### config.mk
export PLATFORM = asap7
export DESIGN_NAME = sevenseg_scan
export DESIGN_NICKNAME = d
export VERILOG_FILES = /design/src/rtl/sevenseg_pkg.sv /design/src/rtl/sevenseg_hex7seg.sv /design/src/rtl/sevenseg_scan.sv
export SDC_FILE = /design/constraint.sdc
export NUM_CORES = 1
export LEC_CHECK = 0
export BUFFER_PORTS_ARGS = -buffer_cell BUFx2_ASAP7_75t_R
export CORE_MARGIN = 1
export CORE_UTILIZATION = 35
export CORNER = WC
export CTS_CLUSTER_SIZE = 10
export DETAILED_ROUTE_END_ITERATION = 16
export SLEW_MARGIN = 10
export SYNTH_ARGS = -nofsm -noshare
export SYNTH_HDL_FRONTEND = slang
export SYNTH_HIERARCHICAL = 1
export SYNTH_MINIMUM_KEEP_SIZE = 0
export SYNTH_SLANG_ARGS = --single-unit
### constraint.sdc
# times in ps, capacitances in fF
create_clock -name clk -period 1475 [get_ports clk]
set_clock_uncertainty 15 [all_clocks]
set_input_delay 0 -clock clk [delete_from_list [all_inputs] [get_ports clk]]
set_output_delay 0 -clock clk [all_outputs]
set_load 1 [all_outputs]
### src/rtl/sevenseg_pkg.sv
// Shared constants for the seven-segment scan driver: the hex glyph table
// and the all-off codes for the segment and anode buses.
package sevenseg_pkg;

    localparam logic [6:0] SEG_BLANK = 7'h7F;
    localparam logic [7:0] AN_OFF    = 8'hFF;

    // Active-low {g,f,e,d,c,b,a}; entry n is the glyph for hex digit n.
    localparam logic [15:0][6:0] SEG_TABLE = {
        7'h0E, 7'h06, 7'h21, 7'h46,   // F E d C
        7'h03, 7'h08, 7'h10, 7'h00,   // b A 9 8
        7'h78, 7'h02, 7'h12, 7'h19,   // 7 6 5 4
        7'h30, 7'h24, 7'h79, 7'h40    // 3 2 1 0
    };

endpackage

### src/rtl/sevenseg_hex7seg.sv
// Combinational hex nibble to active-low seven-segment glyph.
module hex7seg
    import sevenseg_pkg::*;
(
    input  logic [3:0] nibble,
    output logic [6:0] seg
);

    assign seg = SEG_TABLE[nibble];

endmodule

### src/rtl/sevenseg_scan.sv
// 8-digit multiplexed seven-segment driver with shadow capture, leading-zero
// blanking and a decimal-point flash on digit 0 after the shown value changes.
module sevenseg_scan
    import sevenseg_pkg::*;
#(
    parameter int CLK_DIV      = 100000,
    parameter int FLASH_FRAMES = 16
) (
    input  logic        clk,
    input  logic        rst,
    input  logic [31:0] display,
    input  logic        hold,
    input  logic        blank_lz,
    output logic [7:0]  an,
    output logic [6:0]  seg,
    output logic        dp
);

    localparam int               PRE_W      = $clog2(CLK_DIV);
    localparam logic [PRE_W-1:0] PRE_MAX    = PRE_W'(CLK_DIV - 1);
    localparam logic [PRE_W-1:0] PRE_ONE    = PRE_W'(1);
    localparam logic [7:0]       FLASH_LOAD = 8'(FLASH_FRAMES);

    logic [PRE_W-1:0] pre_cnt_q, pre_cnt_d;
    logic [2:0]       idx_q, idx_d;
    logic [31:0]      shadow_q, shadow_d;
    logic [7:0]       flash_cnt_q, flash_cnt_d;
    logic [7:0]       an_q, an_d;
    logic [6:0]       seg_q, seg_d;
    logic             dp_q, dp_d;

    logic             tick;
    logic             frame_end;
    logic [3:0]       nibble;
    logic [6:0]       glyph;
    logic [31:0]      upper;
    logic             blank;

    hex7seg u_hex7seg (
        .nibble (nibble),
        .seg    (glyph)
    );

    always_comb begin
        tick      = (pre_cnt_q == PRE_MAX);
        frame_end = tick && (idx_q == 3'd7);

        pre_cnt_d = tick ? '0 : pre_cnt_q + PRE_ONE;
        idx_d     = tick ? idx_q + 3'd1 : idx_q;
        shadow_d  = hold ? shadow_q : display;

        // A fresh change always restarts the flash, even on a frame boundary.
        flash_cnt_d = flash_cnt_q;
        if (!hold && (display != shadow_q)) begin
            flash_cnt_d = FLASH_LOAD;
        end else if (frame_end && (flash_cnt_q != 8'd0)) begin
            flash_cnt_d = flash_cnt_q - 8'd1;
        end

        nibble = shadow_q[{idx_q, 2'b00} +: 4];
        upper  = shadow_q >> {idx_q, 2'b00};
        blank  = blank_lz && (idx_q != 3'd0) && (upper == 32'd0);

        an_d  = ~(8'b1 << idx_q);
        seg_d = blank ? SEG_BLANK : glyph;
        dp_d  = !((idx_q == 3'd0) && (flash_cnt_q != 8'd0));
    end

    always_ff @(posedge clk or posedge rst) begin
        if (rst) begin
            pre_cnt_q   <= '0;
            idx_q       <= 3'd0;
            shadow_q    <= 32'd0;
            flash_cnt_q <= 8'd0;
            an_q        <= AN_OFF;
            seg_q       <= SEG_BLANK;
            dp_q        <= 1'b1;
        end else begin
            pre_cnt_q   <= pre_cnt_d;
            idx_q       <= idx_d;
            shadow_q    <= shadow_d;
            flash_cnt_q <= flash_cnt_d;
            an_q        <= an_d;
            seg_q       <= seg_d;
            dp_q        <= dp_d;
        end
    end

    assign an  = an_q;
    assign seg = seg_q;
    assign dp  = dp_q;

endmodule

==> results of run 1 <==
==> routing by layer <==
layer  share of wire (%)  vias to the layer above  global-route usage [%]
M7                     0                        -                       0
M6                     0                        0                       0
M5                   2.5                        0                    2.07
M4                   5.7                       28                    1.80
M3                    49                      190                    12.7
M2                    42                     2758                    15.9
M1                     -                     1970                       -
==> worst paths after layout <==
path                                end  slack [ps]  cells after the start
setup / recovery                 seg[3]         657                     12
min in group asynchronous         an[7]          29                      6
max in group asynchronous  shadow_q[27]        1225                      7
setup reg to reg                 seg[3]         657                     12
hold / removal              shadow_q[4]           4                      5
hold reg to reg            pre_cnt_q[0]          78                      0
==> critical path, cell delays in order (launching register included) <==
cell and delay (ps):
DFFASRHQNx1_ASAP7_75t_R 187, INVx1_ASAP7_75t_R 93, BUFx2_ASAP7_75t_R 93, AO21x1_ASAP7_75t_R 51, AO22x1_ASAP7_75t_R 45, OR2x2_ASAP7_75t_R 37, INVx1_ASAP7_75t_R 67, INVx8_ASAP7_75t_R 29
AND4x1_ASAP7_75t_R 30, OR2x2_ASAP7_75t_R 35, OR3x2_ASAP7_75t_R 51, OR2x2_ASAP7_75t_R 36, OA22x2_ASAP7_75t_R 39
==> timing repair <==
action,in CTS,in global routing
hold buffers,112,6
gates resized for setup,0,0
endpoints found under the hold margin,71,6
==> placed cells by master, fill, tap and decap left out, drive strengths merged, types with 9 or more instances in the layout <==
cell,netlist,final
OR2,16,16
BUF,23,185
OA22,11,11
AND5,9,9
AND3,20,20
XNOR2,10,10
AO21,25,25
NOR2,11,11
XOR2,33,33
OA21,40,40
AND4,19,19
INV,36,39
DFFASRHQN,76,76
AND2,35,35
NAND2,43,43
OR3,16,16
TIEHI,1,76
==> cells by family after synthesis <==
| family | Yosys count |
|---|---|
| and+or+nand+nor | 174 |
| xor gates and xnor gates | 43 |
| buffers and inverters | 59 |
| DFF | 76 |
| AOI/OAI and AO/OA | 106 |
| other | 1 |
| adders and majority gates | 1 |
==> through the flow <==
stage	area, sq um	total power, uW	hold slack, ps
6_report	86.6	95.8	3.78
5_1_grt	86.6	99.2	0.0136
4_1_cts	86.2	96.1	0.0595
3_5_place_dp	76.5	62.7	28.4
3_3_place_gp	76.5	62.5	28.1
2_1_floorplan	71.6	59.2	-0.150
==> registers in the layout (all words and copies together) (netlist names) <==
register and count:
shadow_q 32, flash_cnt_q 8, an 8, seg 7
idx_q 3, dp 1, pre_cnt_q 17
==> power breakdown <==
part,total [uW],leakage [uW],internal (uW),switching [uW]
registers,40.6,0.179,37.2,3.16
clock network,29.0,0.0246,12.3,16.7
logic,26.2,0.681,15.3,10.2
==> cell type report <==
cell class	instances	area (sq um)	area share [%]
tap	102	2.97	3.43
inverter	36	1.79	2.07
clock buffer	12	1.24	1.43
sequential	76	28.8	33.3
clock inverter	3	0.277	0.320
tie	76	3.32	3.84
timing repair buffer	173	12.6	14.6
multi-input combinational	324	35.6	41.1
==> flow_summary.ini, run 1 <==
[timing]
fin_crit_sh_pct = 55.5
setup_slack_ps = 657
setup_total_negative_slack_ps = 0
finalHoldViolCount = 0
maxSlewHeadroom_pct = 17.8
report.final.setup_viol = 0
max_freq_mhz = 1220
drv_slew = 0
worst_slew_pin_slew_ps = 263
period_minus_slack_ps = 818
rsz0062_at_grt = no

[synthesis]
synth-seq-cells = 76
largest_family_of_logic_cells_by_synthesized_area = simple AND/OR/NAND/NOR gates
synth_most_common_cell = DFFASRHQNx1_ASAP7_75t_R
synth.top_cell.area_share_pct = 42.2
synth_top_cell_by_area = DFFASRHQNx1_ASAP7_75t_R
synth.area.top_cells = DFFASRHQNx1_ASAP7_75t_R, XOR2x2_ASAP7_75t_R, OA21x2_ASAP7_75t_R, NAND2x1_ASAP7_75t_R, AND2x2_ASAP7_75t_R
post_synth_and_or_nand_nor_area_fraction_pct = 23.6
leading_post_synthesis_cells_by_instance_count = DFFASRHQNx1_ASAP7_75t_R, NAND2x1_ASAP7_75t_R, OA21x2_ASAP7_75t_R
ffs_w_async_s_r_synth_pct = 100
post_synth_fa_ha_maj_area_fraction_pct = 0.192
post_synth_instance_area_sq_um = 68.3
synth.yosys.seq_area_share_pct = 42.2
synth_compound_gate_area_share_pct = 18.1
syn_inst = 460
syn-mean-instance-area_sq_um = 0.149
synth_cell_types = 38
synth_ff_type = DFFASRHQNx1_ASAP7_75t_R
synthesis.yosys.warnings = 33
post_synth_xor_area_fraction_pct = 10.1

[pwr]
ir_worst_vdd_uv = 320
static_leak_uw = 0.885
power.density_cell_area_nw_per_um2 = 1110

[critical_path]
critical_path.reg2reg.startpoint = idx_q[0]
startpoint_kind_of_the_worst_setup_timing_path = flop
required_ps = 1548
timing.critical_path.arrival_ps = 891
criticalPathCategory = reg2reg
endpoint_kind = flop
cp_max_fo = 22
timing.critical_path.from = idx_q[0]

[cells_and_area]
area.growth.synth_to_final_pct = 26.8
antennaDiodeCount = 0
post_layout_nonfiller_instances = 802
post-route-util_pct = 45.2
fin_nets = 732
drive_above_1_share_pct = 51.0
fillCellCount = 1011

[place]
dp.final_hpwl_um = 977
placedCellCount = 669
place.gp.congestion = 0.540
detailedPlace.worstSlack_ps = 666
io_buffers = 51

[outcome]
status = complete, no violations

[clocking]
clkTransAtPathRegs_ps = 35
insertion_delay_ps = 95
cts_tree = built
cts-root-to-sink-buffers = 2
numCtsBuffers = 9
cts.sinks = 76
clock_tree.root_cell = BUFx4_ASAP7_75t_R
h-tree-depth = 3
cts.repair_timing.setup_buffer_count = 0

[drt]
detail_route.wl_per_cell_um = 1.71
wl_m3_um = 678
final_antenna_net_count = 0
detail_route.drc_violations = 0
detailroute.via_count = 4946
vias_per_cell = 6.17
drt_pre_antenna_iters = 4
route.m4.wl_um = 78
detail_route.wirelength.m2_um = 582
route.final.wire_length_um = 1370
drt-initial-drc-count = 111

[floorplan]
core-area_sq_um = 192
die_area_sq_um = 255
initial_util_pct = 35.6
fp.dieH_um = 16.0
boundaryPins = 52
fp.dieW_um = 16.0
number_of_rows_created_at_floorplan = 51

[global_routing]
grt_first_pass_wirelength_um = 2250
first_global_vias = 4714
overflow = 0
grt_usage_pct = 6.62
grt_max_degree = 39

[min_path]
timing.hold.worst.class = in2reg
hold_path_startpoint = display[4]

[flow_run]
drv_cap = 0
Power figures use the tool's default switching activity.
==> run 2, diff against run 1 <==
--- a/config.mk
+++ b/config.mk
@@ -5,6 +5,7 @@
 export SDC_FILE = /design/constraint.sdc
 export NUM_CORES = 1
 export LEC_CHECK = 0
+export ABC_AREA = 1
 export BUFFER_PORTS_ARGS = -buffer_cell BUFx2_ASAP7_75t_R
 export CORE_MARGIN = 1
 export CORE_UTILIZATION = 35
==> constraint.sdc (replaced) <==
# times in ps, capacitances in fF
create_clock -name clk -period 750 [get_ports clk]
set_clock_uncertainty 15 [all_clocks]
set_input_delay 0 -clock clk [delete_from_list [all_inputs] [get_ports clk]]
set_output_delay 0 -clock clk [all_outputs]
set_load 1 [all_outputs]
==> run 2 against run 1 <==
  * Via count grew 13%
  * Utilization is 1.1 points lower
  * Sequential cell count stayed put
  * Synthesized area up 21%
  * Clock power grew 130%
  * Worst hold slack better by 13 ps
  * Total power is 120% higher
  * Worst setup slack lost 550 ps
  * Critical path depth unchanged
  * Count of clock-buffer cells in the layout is 3 higher
==> flow_summary.ini, run 2 <==
[outcome]
status = complete, no violations

[timing]
maxSlewHeadroom_pct = 33.6
worst_slew_pin_slew_ps = 213
report.final.setup_viol = 0
drv_slew = 0
rsz0062_at_grt = no
setup_total_negative_slack_ps = 0
setup_slack_ps = 104
finalHoldViolCount = 0
max_freq_mhz = 1550
fin_crit_sh_pct = 86.1
period_minus_slack_ps = 646

[cells_and_area]
antennaDiodeCount = 0
commonest_non_fill_non_tap_cell_in_the_layout = BUFx2_ASAP7_75t_R
layout_common_cells = BUFx2_ASAP7_75t_R, NOR2x1_ASAP7_75t_R, NAND2x1_ASAP7_75t_R
largest_register_ffs = 32
layout_top_registers = shadow_q (32), pre_cnt_q (17)
area.growth.synth_to_final_pct = 23.1
registers.top_by_ff_count = shadow_q
fin_nets = 899
drive_above_1_share_pct = 36.7
post-route-util_pct = 44.1

[clocking]
clkTransAtPathRegs_ps = 37
numCtsBuffers = 9
cts_tree = built
h-tree-depth = 3
insertion_delay_ps = 94
clock_tree.root_cell = BUFx4_ASAP7_75t_R
cts.sinks = 76
cts-root-to-sink-buffers = 2

[synthesis]
synth.top_cell.area_share_pct = 34.7
synth_ff_type = DFFASRHQNx1_ASAP7_75t_R
synth_cell_types = 37
synth_top_cell_by_area = DFFASRHQNx1_ASAP7_75t_R
largest_family_of_logic_cells_by_synthesized_area = simple AND/OR/NAND/NOR gates
synth_most_common_cell = NOR2x1_ASAP7_75t_R
post_synth_instance_area_sq_um = 83.0
synth.area.top_cells = DFFASRHQNx1_ASAP7_75t_R, NOR2x1_ASAP7_75t_R, NAND2x1_ASAP7_75t_R, XNOR2x2_ASAP7_75t_R, AO21x1_ASAP7_75t_R
post_synth_and_or_nand_nor_area_fraction_pct = 32.6
ffs_w_async_s_r_synth_pct = 100
synthesis.yosys.warnings = 33
post_synth_xor_area_fraction_pct = 9.87
synth-seq-cells = 76
synth_compound_gate_area_share_pct = 14.4
leading_post_synthesis_cells_by_instance_count = NOR2x1_ASAP7_75t_R, NAND2x1_ASAP7_75t_R, DFFASRHQNx1_ASAP7_75t_R
synth.yosys.seq_area_share_pct = 34.7
post_synth_fa_ha_maj_area_fraction_pct = 0
syn_inst = 612
syn-mean-instance-area_sq_um = 0.136

[drt]
route.m4.wl_um = 66
wl_m3_um = 737
drt_pre_antenna_iters = 3
route.final.wire_length_um = 1480
detailroute.via_count = 5583
detail_route.wirelength.m2_um = 629
final_antenna_net_count = 0
detail_route.wl_per_cell_um = 1.51
vias_per_cell = 5.70
drt-initial-drc-count = 87
detail_route.drc_violations = 0

[critical_path]
timing.critical_path.mode_cell = AOI21x1_ASAP7_75t_R
cpPeakStageDelay_ps = 149
path_cells = BUFx5 > NAND2x1 > AOI21x1 > INVx1 > AOI21x1 > NOR2x1 > INVx4 > NOR3x1 > AOI21x1 > NAND2x2 > INVx1 > OAI21x1
worstRegToRegCells = 12
criticalPathCategory = reg2reg
critical_path.top_delay_family = simple AND/OR/NAND/NOR gates
timing.critical_path.buf_inv = 4
timing.critical_path.from = idx_q[0]
cpMaxStageDelayCell = DFFASRHQNx1_ASAP7_75t_R
critical_path.reg2reg.startpoint = idx_q[0]
crit_end = seg[3]
startpoint_kind_of_the_worst_setup_timing_path = flop
path_depth = 12
required_ps = 796
cp_max_fo = 37
timing.critical_path.arrival_ps = 692
setup.reg_to_reg.worst_slack_ps = 104
endpoint_kind = flop
r2r-end = seg[3]

[global_routing]
first_global_vias = 5419
grt_m3_usage_pct = 12.5
global_route.peak_usage_layer = M2
grt_usage_pct = 6.23
grt_first_pass_wirelength_um = 2470
global_route.usage.m2_pct = 14.6
overflow = 0
grt_max_degree = 42
grt.m4_usage_pct = 1.30

[floorplan]
number_of_rows_created_at_floorplan = 56
fp.dieW_um = 17.4
fp.dieH_um = 17.4
initial_util_pct = 35.8
boundaryPins = 52
core-area_sq_um = 232
die_area_sq_um = 303

[place]
dp.final_hpwl_um = 1080
io_buffers = 51
place.gp.congestion = 0.538
detailedPlace.worstSlack_ps = 116

[pwr]
power.density_cell_area_nw_per_um2 = 2050
static_leak_uw = 1.00
ir_worst_vdd_uv = 719
fin_total_pwr_uw = 209

[flow_run]
drv_cap = 0

[min_path]
timing.hold.worst.class = in2async
==> run 2: cell types whose count changed after synthesis, moves of 21 or more <==
cell                 before  now
NAND3x1_ASAP7_75t_R       0   21
NOR2x1_ASAP7_75t_R        9   87
INVx1_ASAP7_75t_R        32   70
AOI21x1_ASAP7_75t_R       3   30
OA21x2_ASAP7_75t_R       40    3
NAND2x1_ASAP7_75t_R      43   79
XNOR2x2_ASAP7_75t_R       8   33
OAI21x1_ASAP7_75t_R       4   32
==> run 2: report_power, final <==
part / switching (uW) / internal, uW
Clock: 30.7 / 34.6
Sequential: 6.32 / 73.0
Combinational: 30.6 / 33.0
==> run 2: final cells by class <==
cell class | instances | area (sq um)
repair buffers | 190 | 14.0
tie cells | 76 | 3.32
multi-input cells | 432 | 47.2
well taps | 112 | 3.27
flip-flops and latches | 76 | 28.8
inverters | 78 | 3.76
fillers | 1226 | 130
clock buffers | 15 | 1.82
==> run 2: cell families after synthesis <==
group | Yosys count
AND/OR/NAND/NOR | 269
buffers and inverters | 103
flip-flops | 76
XOR/XNOR | 51
other | 1
AO/OA/AOI/OAI | 112
==> run 2: worst min path at each step <==
stage,start,endpoint,slack [ps]
6_report,rst,shadow_q[16],16
3_5_place_dp,display[23],shadow_q[23],24
5_1_grt,hold,shadow_q[19],16
2_1_floorplan,display[27],shadow_q[27],-5
3_3_place_gp,display[23],shadow_q[23],24
4_1_cts,hold,shadow_q[23],14
==> run 2: per-layer routing <==
layer  vias up  share of wire [%]
M2        3045                 43
M6           0                  0
M1        2332                  -
M5           2                3.0
M7           -                  0
M4          42                4.5
M3         162                 50
==> run 2: worst min-delay path, delay by kind of cell <==
kind / cells / cell delay (ps)
buffers and inverters: 6 / 173
==> run 2: stage by stage <==
stage	hold slack (ps)	instances	area, sq um
5_1_grt	15.8	979	102
4_1_cts	13.7	979	102
3_5_place_dp	24.3	831	90.6
3_3_place_gp	23.7	831	90.6
6_report	16.5	979	102
2_1_floorplan	-5.12	687	86.3
==> run 2: timing repair <==
action | 4_1_cts | 5_1_grt
setup buffers | 0 | 0
hold buffers | 133 | 0
endpoints found under the hold margin | 73 | 0
==> run 3, diff against run 2 <==
--- a/config.mk
+++ b/config.mk
@@ -12,9 +12,11 @@
 export CORNER = WC
 export CTS_CLUSTER_SIZE = 10
 export DETAILED_ROUTE_END_ITERATION = 16
+export PLACE_DENSITY = 0.59
 export SLEW_MARGIN = 10
 export SYNTH_ARGS = -nofsm -noshare
 export SYNTH_HDL_FRONTEND = slang
 export SYNTH_HIERARCHICAL = 1
 export SYNTH_MINIMUM_KEEP_SIZE = 0
 export SYNTH_SLANG_ARGS = --single-unit
+export TNS_END_PERCENT = 1
==> run 3 against run 2 <==
  * Sequential share of layout area fell by 0.20 points
  * Wire length rose by 4.1%
  * Critical path depth stayed put
  * Sequential power about the same
  * Sequential cell count did not move
  * Clock power is 4.0% higher
  * Non-clock buffer count rose by 10
  * Worst setup slack better by 6.0 ps
  * Total power rose by 1.9%
  * Largest cell class unchanged
  * Cell count rose by 1.0%
==> flow_summary.ini, run 3 (same netlist as run 2, synthesis figures left out) <==
[critical_path]
endpoint_kind = flop
worstRegToRegCells = 12
path_cells = BUFx5 > NAND2x1 > AOI21x1 > INVx1 > AOI21x1 > NOR2x1 > INVx4 > NOR3x1 > AOI21x1 > NAND2x2 > INVx1 > OAI21x1
criticalPathCategory = reg2reg
critical_path.reg2reg.startpoint = idx_q[0]
r2r-end = seg[3]
timing.critical_path.mode_cell = AOI21x1_ASAP7_75t_R
cpMaxStageDelayCell = DFFASRHQNx1_ASAP7_75t_R
setup.reg_to_reg.worst_slack_ps = 110
startpoint_kind_of_the_worst_setup_timing_path = flop
cpPeakStageDelay_ps = 144
required_ps = 798
cp_max_fo = 38
timing.critical_path.arrival_ps = 688

[pwr]
power.density_cell_area_nw_per_um2 = 2070
ir_worst_vdd_uv = 600
static_leak_uw = 1.01
fin_total_pwr_uw = 213

[global_routing]
grt_usage_pct = 6.54
grt_max_degree = 56
first_global_vias = 5548
overflow = 0
grt_first_pass_wirelength_um = 2580

[cells_and_area]
final_standard_cell_area_without_fillers_sq_um = 103
fin_nets = 909
post_layout_nonfiller_instances = 989
fillCellCount = 1232
area.growth.synth_to_final_pct = 24.0
layout_top_registers = shadow_q (32), pre_cnt_q (17)
layout_common_cells = BUFx2_ASAP7_75t_R, NOR2x1_ASAP7_75t_R, NAND2x1_ASAP7_75t_R
registers.top_by_ff_count = shadow_q
drive_above_1_share_pct = 37.4
largest_register_ffs = 32
post-route-util_pct = 44.4
commonest_non_fill_non_tap_cell_in_the_layout = BUFx2_ASAP7_75t_R
antennaDiodeCount = 0

[timing]
worst_slew_pin_slew_ps = 203
period_minus_slack_ps = 640
maxSlewHeadroom_pct = 36.5
report.final.setup_viol = 0
finalHoldViolCount = 0
drv_slew = 0
setup_total_negative_slack_ps = 0
max_freq_mhz = 1560
rsz0062_at_grt = no
fin_crit_sh_pct = 85.3

[flow_run]
drv_cap = 0

[clocking]
numCtsBuffers = 9
cts_tree = built
clock_tree.root_cell = BUFx4_ASAP7_75t_R
clkTransAtPathRegs_ps = 38
cts-root-to-sink-buffers = 2
cts.sinks = 76
h-tree-depth = 3
insertion_delay_ps = 95
cts.repair_timing.setup_buffer_count = 0

[drt]
drt-initial-drc-count = 78
detailroute.via_count = 5689
vias_per_cell = 5.75
final_antenna_net_count = 0
detail_route.wl_per_cell_um = 1.56
drt_pre_antenna_iters = 4
detail_route.drc_violations = 0
wl_m3_um = 793
route.final.wire_length_um = 1540
detail_route.wirelength.m2_um = 644
route.m4.wl_um = 51

[place]
place.gp.congestion = 0.529
placedCellCount = 831
io_buffers = 51
dpl_cell_area_sq_um = 90.6
dp.final_hpwl_um = 1090

[floorplan]
initial_util_pct = 35.8
fp.dieW_um = 17.4
die_area_sq_um = 303
fp.dieH_um = 17.4
number_of_rows_created_at_floorplan = 56
boundaryPins = 52
core-area_sq_um = 232

[outcome]
status = complete, no violations

[min_path]
timing.hold.worst.class = in2reg
hold_path_startpoint = hold
min_delay_path_depth = 4
hold-path-endpoint = shadow_q[0]
run 3: routing by layer:
layer	up-vias	GRT usage [%]	part of all wire (%)
M5	0	2.03	3.1
M2	3159	14.9	42
M6	0	0	0
M3	134	13.6	52
M7	-	0	0
M1	2351	-	-
M4	45	1.28	3.3
run 3: repair_timing:
| action | 4_1_cts | 5_1_grt |
|---|---|---|
| hold buffers | 143 | 0 |
| hold endpoints to repair | 90 | 0 |
| resized for setup | 0 | 0 |
run 3: stage by stage:
stage | hold slack, ps | setup WS, ps
floorplan | -5.12 | 229
global placement | 18.2 | 125
detailed placement | 18.3 | 118
CTS | 0.119 | 115
global route | 4.04 | 81.6
finish | 6.64 | 110
run 3: how the worst max path moves through the flow:
stage | cells past startpoint | to | from | slack, ps
2_1_floorplan | 1 | an[0] | rst | 229
3_3_place_gp | 12 | seg[3] | idx_q[0] | 125
3_5_place_dp | 12 | seg[3] | idx_q[0] | 118
4_1_cts | 12 | seg[3] | idx_q[0] | 115
5_1_grt | 12 | seg[5] | idx_q[0] | 82
6_report | 12 | seg[3] | idx_q[0] | 110
run 3: cell type report:
cell class	count	area [sq um]	area share, %
multi-input combinational	432	47.2	45.8
sequential	76	28.8	28.0
timing repair buffer	200	14.7	14.3
inverter	78	3.76	3.66
tie	76	3.32	3.23
tap	112	3.27	3.17
clock buffer	13	1.71	1.66
clock inverter	2	0.160	0.156
run 3: worst max-delay path, delay by kind of cell, from the launching register on:
kind,cells,cell delay (ps)
and+or+nand+nor,4,175
buffers and inverters,4,171
AOI/OAI and AO/OA,4,89
DFF,1,144
run 3: where the power goes:
part / switching [uW] / internal [uW]
Combinational: 31.0 / 33.9
Sequential: 6.37 / 73.0
Clock: 33.4 / 34.4
Total: 70.9 / 141
